## config.mk

```make
export PLATFORM = ihp-sg13g2
export DESIGN_NAME = mips_load_store_unit
export DESIGN_NICKNAME = d
export VERILOG_FILES = /design/src/rtl/mips_load_store_unit.sv
export SDC_FILE = /design/constraint.sdc
export NUM_CORES = 1
export LEC_CHECK = 0
export BUFFER_PORTS_ARGS = -buffer_cell sg13g2_buf_2
export CELL_PAD_IN_SITES_DETAIL_PLACEMENT = 1
export CELL_PAD_IN_SITES_GLOBAL_PLACEMENT = 1
export CORE_MARGIN = 22
export CORE_UTILIZATION = 42
export CTS_CLUSTER_SIZE = 7
export DETAILED_ROUTE_END_ITERATION = 8
export HOLD_SLACK_MARGIN = 0.08
export PLACE_DENSITY = 0.83
export SETUP_SLACK_MARGIN = 0.4
export SLEW_MARGIN = 40
export SYNTH_ARGS = -nofsm -noshare
export SYNTH_HDL_FRONTEND = slang
export SYNTH_SLANG_ARGS = --single-unit
export TNS_END_PERCENT = 5
```

## constraint.sdc

```tcl
create_clock -name clk -period 3.9 [get_ports clk]
set_clock_uncertainty 0.1 [all_clocks]
set_input_delay 0.39 -clock clk [delete_from_list [all_inputs] [get_ports clk]]
set_output_delay 0.39 -clock clk [all_outputs]
set_load 0.005 [all_outputs]
```

## src/rtl/mips_load_store_unit.sv

```systemverilog
// mips_load_store_unit: load/store initiator to word-addressed data memory; LSU_RANGE_CHECK_EN enables window fault check
module mips_load_store_unit #(
  parameter logic [31:0] BASE_ADDR = 32'h10001000,
  parameter int DEPTH_WORDS = 16
) (
  input  logic        clk,
  input  logic        rst,
  input  logic        req_valid,
  output logic        req_ready,
  input  logic [5:0]  req_opcode,
  input  logic [31:0] req_addr,
  input  logic [31:0] req_wdata,
  output logic        resp_valid,
  output logic [31:0] resp_rdata,
  output logic        resp_fault,
  output logic [31:0] mem_address,
  output logic [31:0] mem_write_data,
  output logic        mem_read,
  output logic        mem_write,
  input  logic [31:0] mem_read_data
);
  localparam logic [2:0] IDLE = 3'd0, RD = 3'd1, RMW_RD = 3'd2, WR = 3'd3, RESP = 3'd4;
  localparam logic [5:0] OP_LB = 6'b100000, OP_LH = 6'b100001, OP_LW = 6'b100011, OP_LBU = 6'b100100,
                         OP_LHU = 6'b100101, OP_SB = 6'b101000, OP_SH = 6'b101001, OP_SW = 6'b101011;
  localparam logic [31:0] LAST_ADDR = BASE_ADDR + 32'(4 * DEPTH_WORDS) - 32'd1;
  localparam logic RANGE_EN =
`ifdef LSU_RANGE_CHECK_EN
    1'b1;
`else
    1'b0;
`endif
  logic [2:0]  state, next;
  logic [5:0]  op;
  logic [1:0]  off;
  logic [15:0] wdata;
  logic        accept, legal, is_load, misaligned, out_of_range, fault;
  logic [4:0]  bshift;
  logic [7:0]  rbyte;
  logic [15:0] rhalf;
  logic [31:0] load_val, merged;
  // request decode, next state, load extraction and sub-word merge
  always_comb begin
    accept = req_valid & req_ready;
    is_load = req_opcode == OP_LB || req_opcode == OP_LH || req_opcode == OP_LW ||
              req_opcode == OP_LBU || req_opcode == OP_LHU;
    legal = is_load || req_opcode == OP_SB || req_opcode == OP_SH || req_opcode == OP_SW;
    misaligned = ((req_opcode == OP_LH || req_opcode == OP_LHU || req_opcode == OP_SH) && req_addr[0]) ||
                 ((req_opcode == OP_LW || req_opcode == OP_SW) && req_addr[1:0] != 2'b00);
    out_of_range = RANGE_EN && (req_addr < BASE_ADDR || req_addr > LAST_ADDR);
    fault = !legal || misaligned || out_of_range;
    next = state == IDLE ? (!accept ? IDLE : fault ? RESP : is_load ? RD : req_opcode == OP_SW ? WR : RMW_RD) :
           state == RD ? RESP :
           state == RMW_RD ? WR :
           state == WR ? RESP : IDLE;
    bshift = {~off, 3'b000};
    rbyte = off[1] ? (off[0] ? mem_read_data[7:0] : mem_read_data[15:8])
                   : (off[0] ? mem_read_data[23:16] : mem_read_data[31:24]);
    rhalf = off[1] ? mem_read_data[15:0] : mem_read_data[31:16];
    load_val = op == OP_LB  ? {{24{rbyte[7]}}, rbyte} :
               op == OP_LBU ? {24'b0, rbyte} :
               op == OP_LH  ? {{16{rhalf[15]}}, rhalf} :
               op == OP_LHU ? {16'b0, rhalf} : mem_read_data;
    merged = op == OP_SB ? (mem_read_data & ~(32'h000000FF << bshift)) | ({24'b0, wdata[7:0]} << bshift) :
             off[1] ? {mem_read_data[31:16], wdata} : {wdata, mem_read_data[15:0]};
  end
  // state, captured request and registered memory/response outputs
  always_ff @(posedge clk or posedge rst) begin
    if (rst) begin
      state <= IDLE;
      op <= '0;
      off <= '0;
      wdata <= '0;
      req_ready <= 1'b1;
      resp_valid <= 1'b0;
      resp_fault <= 1'b0;
      resp_rdata <= '0;
      mem_read <= 1'b0;
      mem_write <= 1'b0;
      mem_address <= '0;
      mem_write_data <= '0;
    end else begin
      state <= next;
      req_ready <= next == IDLE;
      mem_read <= next == RD || next == RMW_RD;
      mem_write <= next == WR;
      resp_valid <= next == RESP;
      resp_fault <= accept && fault;
      resp_rdata <= state == RD ? load_val : 32'd0;
      if (accept) begin
        op <= req_opcode;
        off <= req_addr[1:0];
        wdata <= req_wdata[15:0];
        mem_address <= {req_addr[31:2], 2'b00};
        mem_write_data <= req_wdata;
      end
      if (state == RMW_RD) mem_write_data <= merged;
    end
  end
endmodule

```

# --- Yosys cells after proc, flatten, opt, wreduce, memory -nomap -nowiden ---
# Cells that the tools add are included.
word_totals:
  register_bits: 126
  inputBits: 105
  out_inout_bits: 101
  word_cells: 81
classes:
  n_eq_ne: 20
  shifts: 2
  mux: 21
  bitwise_logic: 5
  reduce_logical: 21
ops:
  columns: ["op", "count"]
  rows:
  - ["32-bit two-way mux", 9]
  - ["6-bit == test (second input constant)", 13]
  - ["32-bit AND", 1]
  - ["32-bit NOT", 1]
  - ["32-bit OR", 1]
  - ["8-bit by 5-bit left shift with 32-bit output", 1]
  - ["8-bit by 5-bit left shift with 32-bit output (first input constant)", 1]
  - ["8-bit two-way mux", 3]
  - ["3-bit two-way mux", 6]
  - ["16-bit two-way mux", 1]
  - ["1-bit logical OR", 13]
  - ["3-bit by 2-bit == test with 1-bit output (second input constant)", 4]
  - ["3-bit by 1-bit == test with 1-bit output (second input constant)", 2]
  - ["3-bit logical NOT", 2]
  - ["2-bit nonzero test", 2]
  - ["3-bit == test (second input constant)", 1]
  - ["1-bit logical AND", 3]
  - ["2-bit two-way mux", 1]
  - ["2-bit NOT", 1]
  - ["1-bit AND", 1]
  - ["1-bit logical NOT", 1]
  - ["1-bit two-way mux", 1]

# --- Longest topological paths before layout ---
# Gate-level depths: netlist of the first run.
depth:
  depth_word: 15
  mapped_depth: 7
  mapped_depth_nobuf: 4

# --- Worst setup path before layout of the first run ---
# No wires, ideal clock.
synth_path:
  kind: "input to register"
  startpoint: "in req_valid"
  endpoint: "reg mem_address[5]"
  setup_ps: 122
  t_arrival_ps: 1099
  required_time_ps: 3678
  path_slack_ps: 2579
  path_stages: 5
  path_buffers: 3
  cell_sequence: "nor2b_1 buf_2 buf_1 buf_1 mux2_1"
synth_via:
  elab_chain_len: 1
synth_rtl:
  columns: ["element", "line_no", "rtl"]
  rows:
  - ["start, declared", "8", "input logic req_valid,"]
  - ["1-bit AND", "43", "accept = req_valid & req_ready;"]
  - ["end signal, assigned", "93", "mem_address <= {req_addr[31:2], 2'b00};"]
  - ["end, declared", "16", "output logic [31:0] mem_address,"]
# Every way passes these cells.
# A chain may end at the register's enable or synchronous reset.

# --- Worst setup path in the final report of the first run ---
layout_path:
  startpoint: "reg op[4]"
  endpoint: "reg resp_rdata[24]"
layout_via:
  elab_chain_len: 6
  word_cells_on_any_way: 9
  classes_between: "4 x eq/ne; 5 x mux"
layout_rtl:
  columns: ["element", "line_no", "rtl"]
  rows:
  - ["start, declared", "33", "logic [5:0] op;"]
  - ["start signal, assigned", "90", "op <= req_opcode;"]
  - ["6-bit == test", "62", "op == OP_LHU ? {16'b0, rhalf} : mem_read_data;"]
  - ["32-bit two-way mux", "62", null]
  - ["32-bit two-way mux", "61", "op == OP_LH ? {{16{rhalf[15]}}, rhalf} :"]
  - ["32-bit two-way mux", "60", "op == OP_LBU ? {24'b0, rbyte} :"]
  - ["32-bit two-way mux (*)", "59", "load_val = op == OP_LB ? {{24{rbyte[7]}}, rbyte} :"]
  - ["32-bit two-way mux (*)", "88", "resp_rdata <= state == RD ? load_val : 32'd0;"]
  - ["end signal, assigned", "88", null]
  - ["end, declared", "14", "output logic [31:0] resp_rdata,"]
# Mark *: on every way between the ends. The rest lies on a longest branch, timed or not.

==> flow_summary.html, run 1 <==
<table>
<tr><th>Metric</th><th>Value</th></tr>
<tr><th colspan="2">Min path</th></tr>
<tr><td>Startpoint of the tightest hold check path</td><td>req_addr[28]</td></tr>
<tr><td>Worst hold path depth</td><td>2</td></tr>
<tr><td>Sink of the worst hold path</td><td>mem_address[28]</td></tr>
<tr><td>Worst hold path type</td><td>input port to flip-flop</td></tr>
<tr><th colspan="2">Detailed routing</th></tr>
<tr><td>Number of iterations in the first detailed-routing pass</td><td>4</td></tr>
<tr><td>Count of routing violations after the opening detailed-route iteration</td><td>351</td></tr>
<tr><td>Number of routed nets with antenna violations</td><td>0</td></tr>
<tr><td>DR WL/cell</td><td>37.2 um</td></tr>
<tr><td>Total DRC errors in the routed layout</td><td>0</td></tr>
<tr><td>Number of vias in the routed layout</td><td>6015</td></tr>
<tr><td>Vias per std cell</td><td>6.68</td></tr>
<tr><td>Final wirelength</td><td>33500 um</td></tr>
<tr><th colspan="2">Placement</th></tr>
<tr><td>Sum of net half-perimeters after detailed placement</td><td>26300 um</td></tr>
<tr><td>Gp weighted congestion</td><td>0.575</td></tr>
<tr><td>Total placed cells including tap cells</td><td>846</td></tr>
<tr><td>Port buffer count</td><td>203</td></tr>
<tr><th colspan="2">Floorplan</th></tr>
<tr><td>Horizontal extent of the die</td><td>211 um</td></tr>
<tr><td>Placeable core area</td><td>0.0278 mm^2</td></tr>
<tr><td>Ports placed on the boundary</td><td>206</td></tr>
<tr><td>Die height</td><td>211 um</td></tr>
<tr><td>Number of placement rows</td><td>44</td></tr>
<tr><td>Number of well-tap cells placed</td><td>0</td></tr>
<tr><td>Initial cell density of the core</td><td>42.3%</td></tr>
<tr><td>Overall die area</td><td>0.0446 mm^2</td></tr>
<tr><th colspan="2">Cells and area</th></tr>
<tr><td>Area delta synth-&gt;final</td><td>29.3%</td></tr>
<tr><td>Layout cell share with drive strength beyond 1</td><td>30.3%</td></tr>
<tr><td>Final cell count without fillers</td><td>900</td></tr>
<tr><td>Finished Core Util</td><td>54.6%</td></tr>
<tr><td>Most frequent cells in the layout</td><td>sg13g2_buf_2 (203), sg13g2_dfrbpq_1 (125), sg13g2_buf_1 (82)</td></tr>
<tr><td>Antenna diode count</td><td>0</td></tr>
<tr><td>Fill count</td><td>1789</td></tr>
<tr><td>Final net count</td><td>1004</td></tr>
<tr><td>Leading cell type in the layout, fill and taps excluded</td><td>sg13g2_buf_2</td></tr>
<tr><th colspan="2">Clock tree</th></tr>
<tr><td>Post-CTS sizing</td><td>0</td></tr>
<tr><td>TritonCTS sink count</td><td>125</td></tr>
<tr><td>Clock Latency Late Sink</td><td>0.37 ns</td></tr>
<tr><td>Master cell of the clock root buffer</td><td>sg13g2_buf_8</td></tr>
<tr><td>Post CTS Setup Buffer Count</td><td>0</td></tr>
<tr><td>Inserted Clock Buffers</td><td>49</td></tr>
<tr><td>Clock slew seen by the registers of the worst setup and hold paths</td><td>0.02 ns</td></tr>
<tr><td>Number of levels the H-tree was split into</td><td>5</td></tr>
<tr><td>Bufs on Longest Clock Path</td><td>3</td></tr>
<tr><td>CTS tree</td><td>done</td></tr>
<tr><th colspan="2">STA</th></tr>
<tr><td>Number of max-fanout violations in the final report</td><td>1</td></tr>
<tr><td>Finish-stage setup viols</td><td>0</td></tr>
<tr><td>Time the final worst path needs with I/O delays and setup</td><td>1.78 ns</td></tr>
<tr><td>Remaining max-slew budget at the tightest pin</td><td>82.1%</td></tr>
<tr><td>Unrepaired setup endpoints after global routing</td><td>false</td></tr>
<tr><td>Max Clk Rate</td><td>560 MHz</td></tr>
<tr><td>Slew at the pin closest to its max-slew limit</td><td>0.450 ns</td></tr>
<tr><td>TNS Setup</td><td>0 ns</td></tr>
<tr><td>Fin. Hold Viols</td><td>0</td></tr>
<tr><td>Final cycle utilization of the critical path</td><td>45.8%</td></tr>
<tr><td>Max Transition Viols Final</td><td>0</td></tr>
<tr><th colspan="2">Worst setup path</th></tr>
<tr><td>Number of cells on the worst reg-to-reg path</td><td>6</td></tr>
<tr><td>Worst setup path category</td><td>flip-flop to flip-flop</td></tr>
<tr><td>Highest net fanout along the worst path</td><td>8</td></tr>
<tr><td>Reg2reg start</td><td>op[4]</td></tr>
<tr><td>Element type at the critical path end</td><td>flip-flop</td></tr>
<tr><td>Setup slack of the most critical reg-to-reg path</td><td>2.12 ns</td></tr>
<tr><td>Capture instance of the worst register-to-register path</td><td>resp_rdata[24]</td></tr>
<tr><td>Worst setup startpoint</td><td>op[4]</td></tr>
<tr><td>Crit path arrival time</td><td>1.94 ns</td></tr>
<tr><td>Crit start category</td><td>flip-flop</td></tr>
<tr><td>CP Data Required Time</td><td>4.05 ns</td></tr>
<tr><th colspan="2">Synthesis</th></tr>
<tr><td>Total of flip-flops plus latches after synthesis</td><td>125</td></tr>
<tr><td>Per-instance average area after synthesis</td><td>19.0 um^2</td></tr>
<tr><td>Yosys warning total</td><td>1</td></tr>
<tr><td>Share of synthesized area occupied by flip-flops and latches</td><td>52.1%</td></tr>
<tr><td>Gate count of the mapped netlist</td><td>618</td></tr>
<tr><td>Mapped Area</td><td>0.0117 mm^2</td></tr>
<tr><td>Yosys cell types</td><td>32</td></tr>
<tr><th colspan="2">Flow run</th></tr>
<tr><td>Max-cap violations</td><td>0</td></tr>
<tr><th colspan="2">Global route</th></tr>
<tr><td>Total global routing overflow</td><td>0</td></tr>
<tr><td>Number of global-route vias before repair</td><td>6243</td></tr>
<tr><td>Maximum number of pins on one net before global-route repair</td><td>17</td></tr>
<tr><td>Wire length of the first global-routing pass</td><td>49300 um</td></tr>
<tr><td>Antenna violations before repair</td><td>0</td></tr>
<tr><td>Global-route usage over all layers</td><td>9.88%</td></tr>
<tr><th colspan="2">Pwr</th></tr>
<tr><td>Worst voltage drop across the vdd grid</td><td>4.55 mV</td></tr>
<tr><td>Cell leakage power</td><td>815 nW</td></tr>
<tr><td>Total power divided by cell area</td><td>374 mW/mm^2</td></tr>
<tr><th colspan="2">Run status</th></tr>
<tr><td>Result of the run</td><td>complete, but fails checks</td></tr>
<tr><td>Failing checks</td><td>fanout limit</td></tr>
</table>
-- flip-flops by register name, summed over array words and instances (netlist names) --
register / flops
mem_write: 1
resp_rdata: 32
off: 2
resp_valid: 1
mem_read: 1
mem_write_data: 32
mem_address: 30
req_ready: 1
state: 2
wdata: 16
resp_fault: 1
op: 6
-- where the power goes --
group | switching [W] | internal, W
registers | 0.000204 | 0.00236
clock network | 0.000488 | 0.00122
logic | 0.000747 | 0.000669
total | 0.00144 | 0.00424
-- area by class of cell --
cell class / count / area, um^2 / share of cell area, %
multi-input combinational: 399 / 4860 / 32.0
clock inverter: 3 / 16.3 / 0.108
tie: 2 / 14.5 / 0.0956
inverter: 35 / 192 / 1.27
timing repair buffer: 287 / 2470 / 16.3
sequential: 125 / 6120 / 40.3
clock buffer: 49 / 1500 / 9.91
-- stage by stage --
stage	total power (W)	cell area [um^2]	worst slack, ns	hold slack [ns]
6_report	0.00568	15200	2.12	0.113
5_1_grt	0.00593	15200	2.03	0.0817
4_1_cts	0.00570	15200	2.13	0.0941
3_5_place_dp	0.00396	13600	1.95	0.200
3_3_place_gp	0.00391	13600	2.06	0.188
2_1_floorplan	0.00338	11800	1.06	0.170
-- Yosys cell counts, drive strengths merged --
cell      n  share of area [%]
a221oi   50                6.2
nand3     8               0.62
tielo     1              0.062
buf      58                4.8
and3      4               0.43
mux4      8                2.6
nor3      5               0.51
nor2     25                1.7
or3       1               0.11
a21o     34                3.7
nand2b    7               0.54
dfrbpq  125                 52
inv      35                1.6
mux2     55                8.5
nor2b    11               0.85
nand4    12                1.1
and2     47                3.6
nand2    15               0.99
a21oi    49                4.3
nor4     16                1.6
a22oi     7               0.65
o21ai    40                3.1
or2       5               0.39
-- routing by layer --
metal   up-vias  GRT usage [%]  routed length [um]
Metal2     2904           26.4               18400
Metal5        -              0                  24
Metal3      184           14.4               13800
Metal4        5          0.180                1210
Metal1     2922              -                   -
-- worst max-delay path, stage by stage, from the launching register on --
cell             delay [ns]
sg13g2_dfrbpq_1        0.19
sg13g2_or2_1           0.19
sg13g2_nor3_1          0.36
sg13g2_buf_1           0.29
sg13g2_buf_1           0.22
sg13g2_mux2_1          0.21
sg13g2_a21o_1          0.12
-- kinds of logic (layout without fill, tap and decap cells) --
logic type / after synthesis / in the layout / synth area share, %
flops: 125 / 125 / 52.1
other cells: 1 / 2 / 0.0618
buf+inv: 93 / 374 / 6.40
simple gates: 156 / 156 / 12.4
compound gates: 180 / 180 / 17.9
mux: 63 / 63 / 11.1
-- what timing repair did --
| action | 4_1_cts | 5_1_grt |
|---|---|---|
| hold buffers | 0 | 2 |
| endpoints found under the hold margin | 0 | 2 |
| setup endpoints to repair | 0 | 0 |
-- worst max path at each step --
stage                               endpoint  slack [ns]
after floorplan              mem_address[10]        1.06
after global placement        mem_address[8]        2.06
after detailed placement      mem_address[8]        1.95
after CTS                     resp_rdata[24]        2.13
after global routing      mem_write_data[12]        2.03
final                         resp_rdata[24]        2.12
(Power assumes the default switching activity.)
==> inputs of run 2 (changes only) <==
--- a/config.mk
+++ b/config.mk
@@ -5,15 +5,16 @@
 export SDC_FILE = /design/constraint.sdc
 export NUM_CORES = 1
 export LEC_CHECK = 0
+export ABC_AREA = 1
 export BUFFER_PORTS_ARGS = -buffer_cell sg13g2_buf_2
 export CELL_PAD_IN_SITES_DETAIL_PLACEMENT = 1
 export CELL_PAD_IN_SITES_GLOBAL_PLACEMENT = 1
 export CORE_MARGIN = 22
-export CORE_UTILIZATION = 42
+export CORE_UTILIZATION = 37
 export CTS_CLUSTER_SIZE = 7
 export DETAILED_ROUTE_END_ITERATION = 8
 export HOLD_SLACK_MARGIN = 0.08
-export PLACE_DENSITY = 0.83
+export PLACE_DENSITY = 0.8
 export SETUP_SLACK_MARGIN = 0.4
 export SLEW_MARGIN = 40
 export SYNTH_ARGS = -nofsm -noshare
==> constraint.sdc (replaced) <==
create_clock -name clk -period 1.48 [get_ports clk]
set_clock_uncertainty 0.1 [all_clocks]
set_input_delay 0.148 -clock clk [delete_from_list [all_inputs] [get_ports clk]]
set_output_delay 0.148 -clock clk [all_outputs]
set_load 0.005 [all_outputs]
==> flow_summary.html, run 2 <==
<table>
<tr><th>Metric</th><th>Value</th></tr>
<tr><th colspan="2">Run status</th></tr>
<tr><td>Result of the run</td><td>complete, but fails checks</td></tr>
<tr><td>Failing checks</td><td>fanout limit</td></tr>
<tr><th colspan="2">Synthesis</th></tr>
<tr><td>Yosys cell types</td><td>26</td></tr>
<tr><td>Mapped Area</td><td>0.0114 mm^2</td></tr>
<tr><td>Share of synthesized area occupied by flip-flops and latches</td><td>53.9%</td></tr>
<tr><td>Gate count of the mapped netlist</td><td>723</td></tr>
<tr><td>Total of flip-flops plus latches after synthesis</td><td>125</td></tr>
<tr><td>Commonest cells in the netlist</td><td>sg13g2_dfrbpq_1 (125), sg13g2_nand2_1 (107), sg13g2_a21oi_1 (83), sg13g2_o21ai_1 (77), sg13g2_inv_1 (72)</td></tr>
<tr><td>Most instantiated library cell after synthesis</td><td>sg13g2_dfrbpq_1</td></tr>
<tr><td>Yosys top cell area share</td><td>53.9%</td></tr>
<tr><td>Yosys warning total</td><td>1</td></tr>
<tr><td>Cell type with the highest aggregate area in the netlist</td><td>sg13g2_dfrbpq_1</td></tr>
<tr><td>Dominant register cell in the synthesized netlist</td><td>sg13g2_dfrbpq_1</td></tr>
<tr><td>Dominant cells by area after synthesis</td><td>sg13g2_dfrbpq_1 (54%), sg13g2_nand2_1 (6.8%), sg13g2_a21oi_1 (6.6%)</td></tr>
<tr><td>Per-instance average area after synthesis</td><td>15.7 um^2</td></tr>
<tr><th colspan="2">Pwr</th></tr>
<tr><td>Combinational share of power</td><td>25.6%</td></tr>
<tr><td>P_sw</td><td>0.00393 W</td></tr>
<tr><td>Share of power burned in the clock network</td><td>30.9%</td></tr>
<tr><td>Total Power Consumption</td><td>0.0148 W</td></tr>
<tr><td>Internal</td><td>0.0109 W</td></tr>
<tr><td>Switching part of the total power</td><td>26.5%</td></tr>
<tr><td>Worst voltage drop across the vdd grid</td><td>38.1 mV</td></tr>
<tr><td>Cell leakage power</td><td>847 nW</td></tr>
<tr><td>Total power divided by cell area</td><td>855 mW/mm^2</td></tr>
<tr><td>Share of total power in sequential cells</td><td>43.5%</td></tr>
<tr><th colspan="2">Worst setup path</th></tr>
<tr><td>Worst setup path category</td><td>flip-flop to flip-flop</td></tr>
<tr><td>Element type at the critical path end</td><td>flip-flop</td></tr>
<tr><td>CP Cell Sequence</td><td>inv_2 &gt; nor3_2 &gt; buf_1 &gt; nand2_2 &gt; nor2_2 &gt; buf_1 &gt; inv_2 &gt; buf_2 &gt; nand2_1 &gt; a21oi_2</td></tr>
<tr><td>Crit start category</td><td>flip-flop</td></tr>
<tr><td>CP Data Required Time</td><td>1.62 ns</td></tr>
<tr><td>Cell with the largest stage delay on the worst path</td><td>sg13g2_dfrbpq_1</td></tr>
<tr><td>Highest net fanout along the worst path</td><td>8</td></tr>
<tr><td>Critical path's largest stage delay</td><td>0.18 ns</td></tr>
<tr><td>Crit path arrival time</td><td>1.49 ns</td></tr>
<tr><th colspan="2">STA</th></tr>
<tr><td>Unrepaired setup endpoints after global routing</td><td>true</td></tr>
<tr><td>Worst setup margin</td><td>0.128 ns</td></tr>
<tr><td>Time the final worst path needs with I/O delays and setup</td><td>1.35 ns</td></tr>
<tr><td>Slew at the pin closest to its max-slew limit</td><td>0.274 ns</td></tr>
<tr><td>Final cycle utilization of the critical path</td><td>91.3%</td></tr>
<tr><td>Fin. Hold Viols</td><td>0</td></tr>
<tr><td>Number of max-fanout violations in the final report</td><td>1</td></tr>
<tr><td>Max Transition Viols Final</td><td>0</td></tr>
<tr><td>Max Clk Rate</td><td>740 MHz</td></tr>
<tr><td>Finish-stage setup viols</td><td>0</td></tr>
<tr><td>Remaining max-slew budget at the tightest pin</td><td>89.1%</td></tr>
<tr><td>TNS Setup</td><td>0 ns</td></tr>
<tr><th colspan="2">Floorplan</th></tr>
<tr><td>Placeable core area</td><td>0.0305 mm^2</td></tr>
<tr><td>Die height</td><td>219 um</td></tr>
<tr><td>Overall die area</td><td>0.0481 mm^2</td></tr>
<tr><td>Number of well-tap cells placed</td><td>0</td></tr>
<tr><td>Horizontal extent of the die</td><td>219 um</td></tr>
<tr><td>Ports placed on the boundary</td><td>206</td></tr>
<tr><td>Number of placement rows</td><td>46</td></tr>
<tr><td>Initial cell density of the core</td><td>37.3%</td></tr>
<tr><th colspan="2">Placement</th></tr>
<tr><td>Gp weighted congestion</td><td>0.560</td></tr>
<tr><td>Port buffer count</td><td>203</td></tr>
<tr><td>Placed cell area</td><td>0.0136 mm^2</td></tr>
<tr><td>Worst setup timing slack at the placement stage</td><td>0.126 ns</td></tr>
<tr><td>Sum of net half-perimeters after detailed placement</td><td>28700 um</td></tr>
<tr><th colspan="2">Detailed routing</th></tr>
<tr><td>Number of vias in the routed layout</td><td>7026</td></tr>
<tr><td>Number of routed nets with antenna violations</td><td>0</td></tr>
<tr><td>Total DRC errors in the routed layout</td><td>0</td></tr>
<tr><td>Count of routing violations after the opening detailed-route iteration</td><td>420</td></tr>
<tr><td>Vias per std cell</td><td>6.05</td></tr>
<tr><td>Number of iterations in the first detailed-routing pass</td><td>5</td></tr>
<tr><td>DR WL/cell</td><td>34.9 um</td></tr>
<tr><td>Final wirelength</td><td>40500 um</td></tr>
<tr><th colspan="2">Global route</th></tr>
<tr><td>Global-route usage over all layers</td><td>11.1%</td></tr>
<tr><td>Wire length of the first global-routing pass</td><td>58500 um</td></tr>
<tr><td>Antenna violations before repair</td><td>0</td></tr>
<tr><td>Number of global-route vias before repair</td><td>7190</td></tr>
<tr><td>Maximum number of pins on one net before global-route repair</td><td>17</td></tr>
<tr><td>Total global routing overflow</td><td>0</td></tr>
<tr><th colspan="2">Clock tree</th></tr>
<tr><td>Master cell of the clock root buffer</td><td>sg13g2_buf_8</td></tr>
<tr><td>Inserted Clock Buffers</td><td>49</td></tr>
<tr><td>Clock slew seen by the registers of the worst setup and hold paths</td><td>0.03 ns</td></tr>
<tr><td>Bufs on Longest Clock Path</td><td>3</td></tr>
<tr><td>Clock Latency Late Sink</td><td>0.37 ns</td></tr>
<tr><td>Number of levels the H-tree was split into</td><td>5</td></tr>
<tr><td>CTS tree</td><td>done</td></tr>
<tr><td>TritonCTS sink count</td><td>125</td></tr>
<tr><th colspan="2">Cells and area</th></tr>
<tr><td>Layout Cell Area excl Fill</td><td>0.0174 mm^2</td></tr>
<tr><td>Most frequent cells in the layout</td><td>sg13g2_buf_2 (233), sg13g2_dfrbpq_1 (124), sg13g2_nand2_1 (104), sg13g2_dlygate4sd3_1 (104), sg13g2_o21ai_1 (77)</td></tr>
<tr><td>Leading cell type in the layout, fill and taps excluded</td><td>sg13g2_buf_2</td></tr>
<tr><td>Layout cell share with drive strength beyond 1</td><td>29.7%</td></tr>
<tr><td>Finished Core Util</td><td>57.0%</td></tr>
<tr><td>Area delta synth-&gt;final</td><td>52.6%</td></tr>
<tr><td>Registers with the most flip-flops</td><td>mem_write_data: 32 flops, resp_rdata: 32 flops, mem_address: 30 flops</td></tr>
<tr><td>Final net count</td><td>1266</td></tr>
<tr><td>Antenna diode count</td><td>0</td></tr>
<tr><th colspan="2">Flow run</th></tr>
<tr><td>Max-cap violations</td><td>0</td></tr>
<tr><th colspan="2">Min path</th></tr>
<tr><td>Worst hold path type</td><td>input port to flip-flop</td></tr>
</table>
-- run 2: logic make-up after synthesis --
group                  synth area share [%]
AO/OA/AOI/OAI                          15.3
buffers and inverters                  7.29
flip-flops                             53.9
multiplexers                           4.79
other                                0.0638
AND/OR/NAND/NOR                        18.7
-- run 2: area by class of cell --
cell class / instances / area, um^2
Timing Repair Buffer: 426 / 4720
Clock buffer: 49 / 1500
Clock inverter: 3 / 16.3
Fill cell: 2044 / 13100
Sequential cell: 125 / 6130
Tie cell: 2 / 14.5
Inverter: 80 / 470
Multi-Input combinational cell: 477 / 4500
-- run 2: path summary, 6_finish.rpt --
check | from | end | slack [ns] | cells after the start
max | op[5] | resp_rdata[25] | 0.13 | 10
min | req_opcode[1] | resp_fault | 0.09 | 5
max reg2reg | op[5] | resp_rdata[25] | 0.13 | 10
min reg2reg | mem_write_data[21] | mem_write_data[21] | 0.21 | 2
max in group asynchronous | rst | resp_rdata[20] | 0.45 | 5
min in group asynchronous | rst | mem_address[29] | 0.13 | 3
-- run 2: power by group through the flow --
stage	clock network (W)	logic, W	registers (W)
6_report	0.00458	0.00379	0.00646
5_1_grt	0.00479	0.00414	0.00653
4_1_cts	0.00458	0.00359	0.00643
3_5_place_dp	0	0.00328	0.00643
3_3_place_gp	0	0.00323	0.00640
2_1_floorplan	0	0.00174	0.00635
-- run 2: critical path, delay by kind of cell, from the launching register on --
family / cells / cell delay, ns
buffers and inverters: 5 / 0.47
AO/OA/AOI/OAI: 1 / 0.07
flip-flops: 1 / 0.18
AND/OR/NAND/NOR: 4 / 0.41
-- run 2: timing repair --
item | in CTS | in global routing
endpoints found under the hold margin | 127 | 0
gates resized for setup | 29 | 42
pin swaps | 9 | 16
hold buffers | 104 | 0
endpoints found under the setup margin | 115 | 123
setup buffers | 9 | 12
-- run 2: metal layers --
metal,vias up,track usage [%],wire length [um]
Metal1,3400,-,-
Metal2,3404,29.6,22200
Metal3,220,16.2,16700
Metal4,2,0.0830,1560
Metal5,-,0,16
-- run 2: stage by stage --
| stage | instances | hold slack, ns |
|---|---|---|
| 2_1_floorplan | 724 | 0.159 |
| 3_3_place_gp | 985 | 0.186 |
| 3_5_place_dp | 985 | 0.191 |
| 4_1_cts | 1150 | 0.0124 |
| 5_1_grt | 1162 | 0.117 |
| 6_report | 1162 | 0.0874 |
==> inputs of run 3 (changes only) <==
--- a/config.mk
+++ b/config.mk
@@ -15,7 +15,6 @@
 export DETAILED_ROUTE_END_ITERATION = 8
 export HOLD_SLACK_MARGIN = 0.08
 export PLACE_DENSITY = 0.8
-export SETUP_SLACK_MARGIN = 0.4
 export SLEW_MARGIN = 40
 export SYNTH_ARGS = -nofsm -noshare
 export SYNTH_HDL_FRONTEND = slang
==> flow_summary.html, run 3 (synthesis results as in run 2) <==
<table>
<tr><th>Metric</th><th>Value</th></tr>
<tr><th colspan="2">Worst setup path</th></tr>
<tr><td>CP Cell Sequence</td><td>nor3_2 &gt; nand2_2 &gt; nor2_1 &gt; buf_1 &gt; buf_1 &gt; nand2_1 &gt; o21ai_1 &gt; a21oi_1</td></tr>
<tr><td>Crit path arrival time</td><td>1.53 ns</td></tr>
<tr><td>CP most frequent cell</td><td>sg13g2_buf_1</td></tr>
<tr><td>Crit-path leading delay family</td><td>simple AND/OR/NAND/NOR gates</td></tr>
<tr><td>Critical path's largest stage delay</td><td>0.20 ns</td></tr>
<tr><td>Reg2reg start</td><td>op[4]</td></tr>
<tr><td>CP Data Required Time</td><td>1.62 ns</td></tr>
<tr><td>Highest net fanout along the worst path</td><td>8</td></tr>
<tr><td>Setup slack of the most critical reg-to-reg path</td><td>0.09 ns</td></tr>
<tr><td>Capture instance of the worst register-to-register path</td><td>resp_rdata[0]</td></tr>
<tr><td>Crit start category</td><td>flip-flop</td></tr>
<tr><td>Cell with the largest stage delay on the worst path</td><td>sg13g2_dfrbpq_1</td></tr>
<tr><td>Worst setup path category</td><td>flip-flop to flip-flop</td></tr>
<tr><td>Number of cells on the worst reg-to-reg path</td><td>8</td></tr>
<tr><td>Element type at the critical path end</td><td>flip-flop</td></tr>
<tr><td>Number of buffer and inverter instances along the worst setup path</td><td>2</td></tr>
<tr><th colspan="2">Pwr</th></tr>
<tr><td>Internal</td><td>0.0107 W</td></tr>
<tr><td>Switching part of the total power</td><td>26.4%</td></tr>
<tr><td>Total power divided by cell area</td><td>867 mW/mm^2</td></tr>
<tr><td>P_sw</td><td>0.00384 W</td></tr>
<tr><td>Share of power burned in the clock network</td><td>31.4%</td></tr>
<tr><td>Share of total power in sequential cells</td><td>44.2%</td></tr>
<tr><td>Combinational share of power</td><td>24.3%</td></tr>
<tr><td>Total Power Consumption</td><td>0.0146 W</td></tr>
<tr><td>Worst voltage drop across the vdd grid</td><td>12.1 mV</td></tr>
<tr><td>Cell leakage power</td><td>871 nW</td></tr>
<tr><th colspan="2">Detailed routing</th></tr>
<tr><td>Total DRC errors in the routed layout</td><td>0</td></tr>
<tr><td>Number of iterations in the first detailed-routing pass</td><td>4</td></tr>
<tr><td>Count of routing violations after the opening detailed-route iteration</td><td>438</td></tr>
<tr><td>Final wirelength</td><td>40000 um</td></tr>
<tr><td>Number of vias in the routed layout</td><td>6902</td></tr>
<tr><td>DR WL/cell</td><td>35.1 um</td></tr>
<tr><td>Number of routed nets with antenna violations</td><td>0</td></tr>
<tr><td>Vias per std cell</td><td>6.06</td></tr>
<tr><th colspan="2">Clock tree</th></tr>
<tr><td>TritonCTS sink count</td><td>125</td></tr>
<tr><td>Clock slew seen by the registers of the worst setup and hold paths</td><td>0.03 ns</td></tr>
<tr><td>Number of levels the H-tree was split into</td><td>5</td></tr>
<tr><td>Bufs on Longest Clock Path</td><td>3</td></tr>
<tr><td>Inserted Clock Buffers</td><td>49</td></tr>
<tr><td>Clock Latency Late Sink</td><td>0.37 ns</td></tr>
<tr><td>Master cell of the clock root buffer</td><td>sg13g2_buf_8</td></tr>
<tr><td>Post CTS Setup Buffer Count</td><td>0</td></tr>
<tr><td>CTS tree</td><td>done</td></tr>
<tr><th colspan="2">Cells and area</th></tr>
<tr><td>Leading cell type in the layout, fill and taps excluded</td><td>sg13g2_buf_2</td></tr>
<tr><td>Most frequent cells in the layout</td><td>sg13g2_buf_2 (222), sg13g2_dfrbpq_1 (124), sg13g2_nand2_1 (107)</td></tr>
<tr><td>Final net count</td><td>1243</td></tr>
<tr><td>Area occupied by multi-input gates</td><td>0.00441 mm^2</td></tr>
<tr><td>Area delta synth-&gt;final</td><td>47.9%</td></tr>
<tr><td>Layout cell share with drive strength beyond 1</td><td>26.2%</td></tr>
<tr><td>Area taken by flip-flops and latches</td><td>0.00613 mm^2</td></tr>
<tr><td>Antenna diode count</td><td>0</td></tr>
<tr><td>Fill count</td><td>2074</td></tr>
<tr><td>Registers with the most flip-flops</td><td>mem_write_data: 32 flops, resp_rdata: 32 flops, mem_address: 30 flops</td></tr>
<tr><th colspan="2">STA</th></tr>
<tr><td>Remaining max-slew budget at the tightest pin</td><td>90.1%</td></tr>
<tr><td>Number of max-fanout violations in the final report</td><td>1</td></tr>
<tr><td>Final cycle utilization of the critical path</td><td>93.6%</td></tr>
<tr><td>Fin. Hold Viols</td><td>0</td></tr>
<tr><td>Max Clk Rate</td><td>722 MHz</td></tr>
<tr><td>Max Transition Viols Final</td><td>0</td></tr>
<tr><td>Slew at the pin closest to its max-slew limit</td><td>0.249 ns</td></tr>
<tr><td>Time the final worst path needs with I/O delays and setup</td><td>1.39 ns</td></tr>
<tr><td>TNS Setup</td><td>0 ns</td></tr>
<tr><td>Finish-stage setup viols</td><td>0</td></tr>
<tr><td>Unrepaired setup endpoints after global routing</td><td>false</td></tr>
<tr><th colspan="2">Floorplan</th></tr>
<tr><td>Number of placement rows</td><td>46</td></tr>
<tr><td>Number of well-tap cells placed</td><td>0</td></tr>
<tr><td>Overall die area</td><td>0.0481 mm^2</td></tr>
<tr><td>Placeable core area</td><td>0.0305 mm^2</td></tr>
<tr><td>Horizontal extent of the die</td><td>219 um</td></tr>
<tr><td>Initial cell density of the core</td><td>37.3%</td></tr>
<tr><td>Ports placed on the boundary</td><td>206</td></tr>
<tr><td>Die height</td><td>219 um</td></tr>
<tr><th colspan="2">Min path</th></tr>
<tr><td>Startpoint of the tightest hold check path</td><td>req_valid</td></tr>
<tr><td>Worst hold path type</td><td>input port to flip-flop</td></tr>
<tr><td>Sink of the worst hold path</td><td>op[3]</td></tr>
<tr><td>Worst hold path depth</td><td>5</td></tr>
<tr><th colspan="2">Global route</th></tr>
<tr><td>Antenna violations before repair</td><td>0</td></tr>
<tr><td>Total global routing overflow</td><td>0</td></tr>
<tr><td>Wire length of the first global-routing pass</td><td>58000 um</td></tr>
<tr><td>Maximum number of pins on one net before global-route repair</td><td>17</td></tr>
<tr><td>Number of global-route vias before repair</td><td>7109</td></tr>
<tr><td>Global-route usage over all layers</td><td>11.0%</td></tr>
<tr><th colspan="2">Run status</th></tr>
<tr><td>Result of the run</td><td>complete, but fails checks</td></tr>
<tr><td>Failing checks</td><td>fanout limit</td></tr>
<tr><th colspan="2">Placement</th></tr>
<tr><td>Sum of net half-perimeters after detailed placement</td><td>28700 um</td></tr>
<tr><td>Gp weighted congestion</td><td>0.560</td></tr>
<tr><td>Port buffer count</td><td>203</td></tr>
<tr><th colspan="2">Flow run</th></tr>
<tr><td>Max-cap violations</td><td>0</td></tr>
</table>
==> run 3: cell types whose count changed in the layout (fill, tap and decap cells not counted), moves of 3 or more <==
cell / change
sg13g2_a21oi_1: +11
sg13g2_a21oi_2: -11
sg13g2_buf_1: +7
sg13g2_buf_2: -11
sg13g2_buf_4: -7
sg13g2_buf_8: -9
sg13g2_nand2_1: +3
sg13g2_nand2_2: -3
==> run 3: how the worst max path moves through the flow <==
stage / start / to / slack [ns] / depth (start not counted)
global route: op[4] / resp_rdata[0] / 0.0007 / 8
global placement: off[0] / resp_rdata[4] / 0.15 / 8
floorplan: op[5] / resp_rdata[18] / 0.37 / 9
CTS: op[4] / resp_rdata[12] / 0.12 / 8
finish: op[4] / resp_rdata[0] / 0.09 / 8
detailed placement: op[5] / resp_rdata[13] / 0.13 / 9
==> run 3: final cells by class <==
| cell class | count | share of cell area (%) |
|---|---|---|
| clock buffers | 49 | 8.94 |
| flip-flops and latches | 125 | 36.4 |
| clock inverters | 3 | 0.0971 |
| inverters | 80 | 2.75 |
| tie cells | 2 | 0.0863 |
| repair buffers | 403 | 25.5 |
| multi-input cells | 477 | 26.2 |
==> run 3: worst min-delay path, delay by kind of cell <==
family | cells | cell delay (ns)
buffers and inverters | 2 | 0.22
AND/OR/NAND/NOR | 2 | 0.18
AO/OA/AOI/OAI | 1 | 0.04
==> run 3: per-layer routing <==
layer | up-vias | wire length [um] | track usage [%] | part of all wire, %
Metal4 | 3 | 1650 | 0.424 | 4.1
Metal2 | 3357 | 21900 | 29.5 | 55
Metal3 | 196 | 16400 | 15.9 | 41
Metal5 | - | 31 | 0 | 0.078
Metal1 | 3346 | - | - | -
==> run 3: what timing repair did <==
item	CTS	global route
endpoints found under the setup margin	0	4
hold buffers	102	0
resized for setup	0	2
endpoints found under the hold margin	127	0
==> run 3: metrics by stage <==
step                      worst slack [ns]  utilization [%]  cell area [um^2]  std cells  hold slack, ns
after floorplan                      0.368                -             11400        724           0.159
after global placement               0.148             44.7             13600        985           0.186
after detailed placement             0.126             44.7             13600        985           0.191
after CTS                            0.119             55.2             16800       1139           0.135
after global routing              0.000720             55.2             16800       1139           0.185
final                               0.0947             55.2             16800       1139           0.177
==> run 3: power groups by stage <==
stage | clock, W | sequential, W | combinational [W]
2_1_floorplan | 0 | 0.00635 | 0.00174
3_3_place_gp | 0 | 0.00640 | 0.00323
3_5_place_dp | 0 | 0.00643 | 0.00328
4_1_cts | 0.00458 | 0.00642 | 0.00350
5_1_grt | 0.00480 | 0.00653 | 0.00390
6_report | 0.00458 | 0.00645 | 0.00355
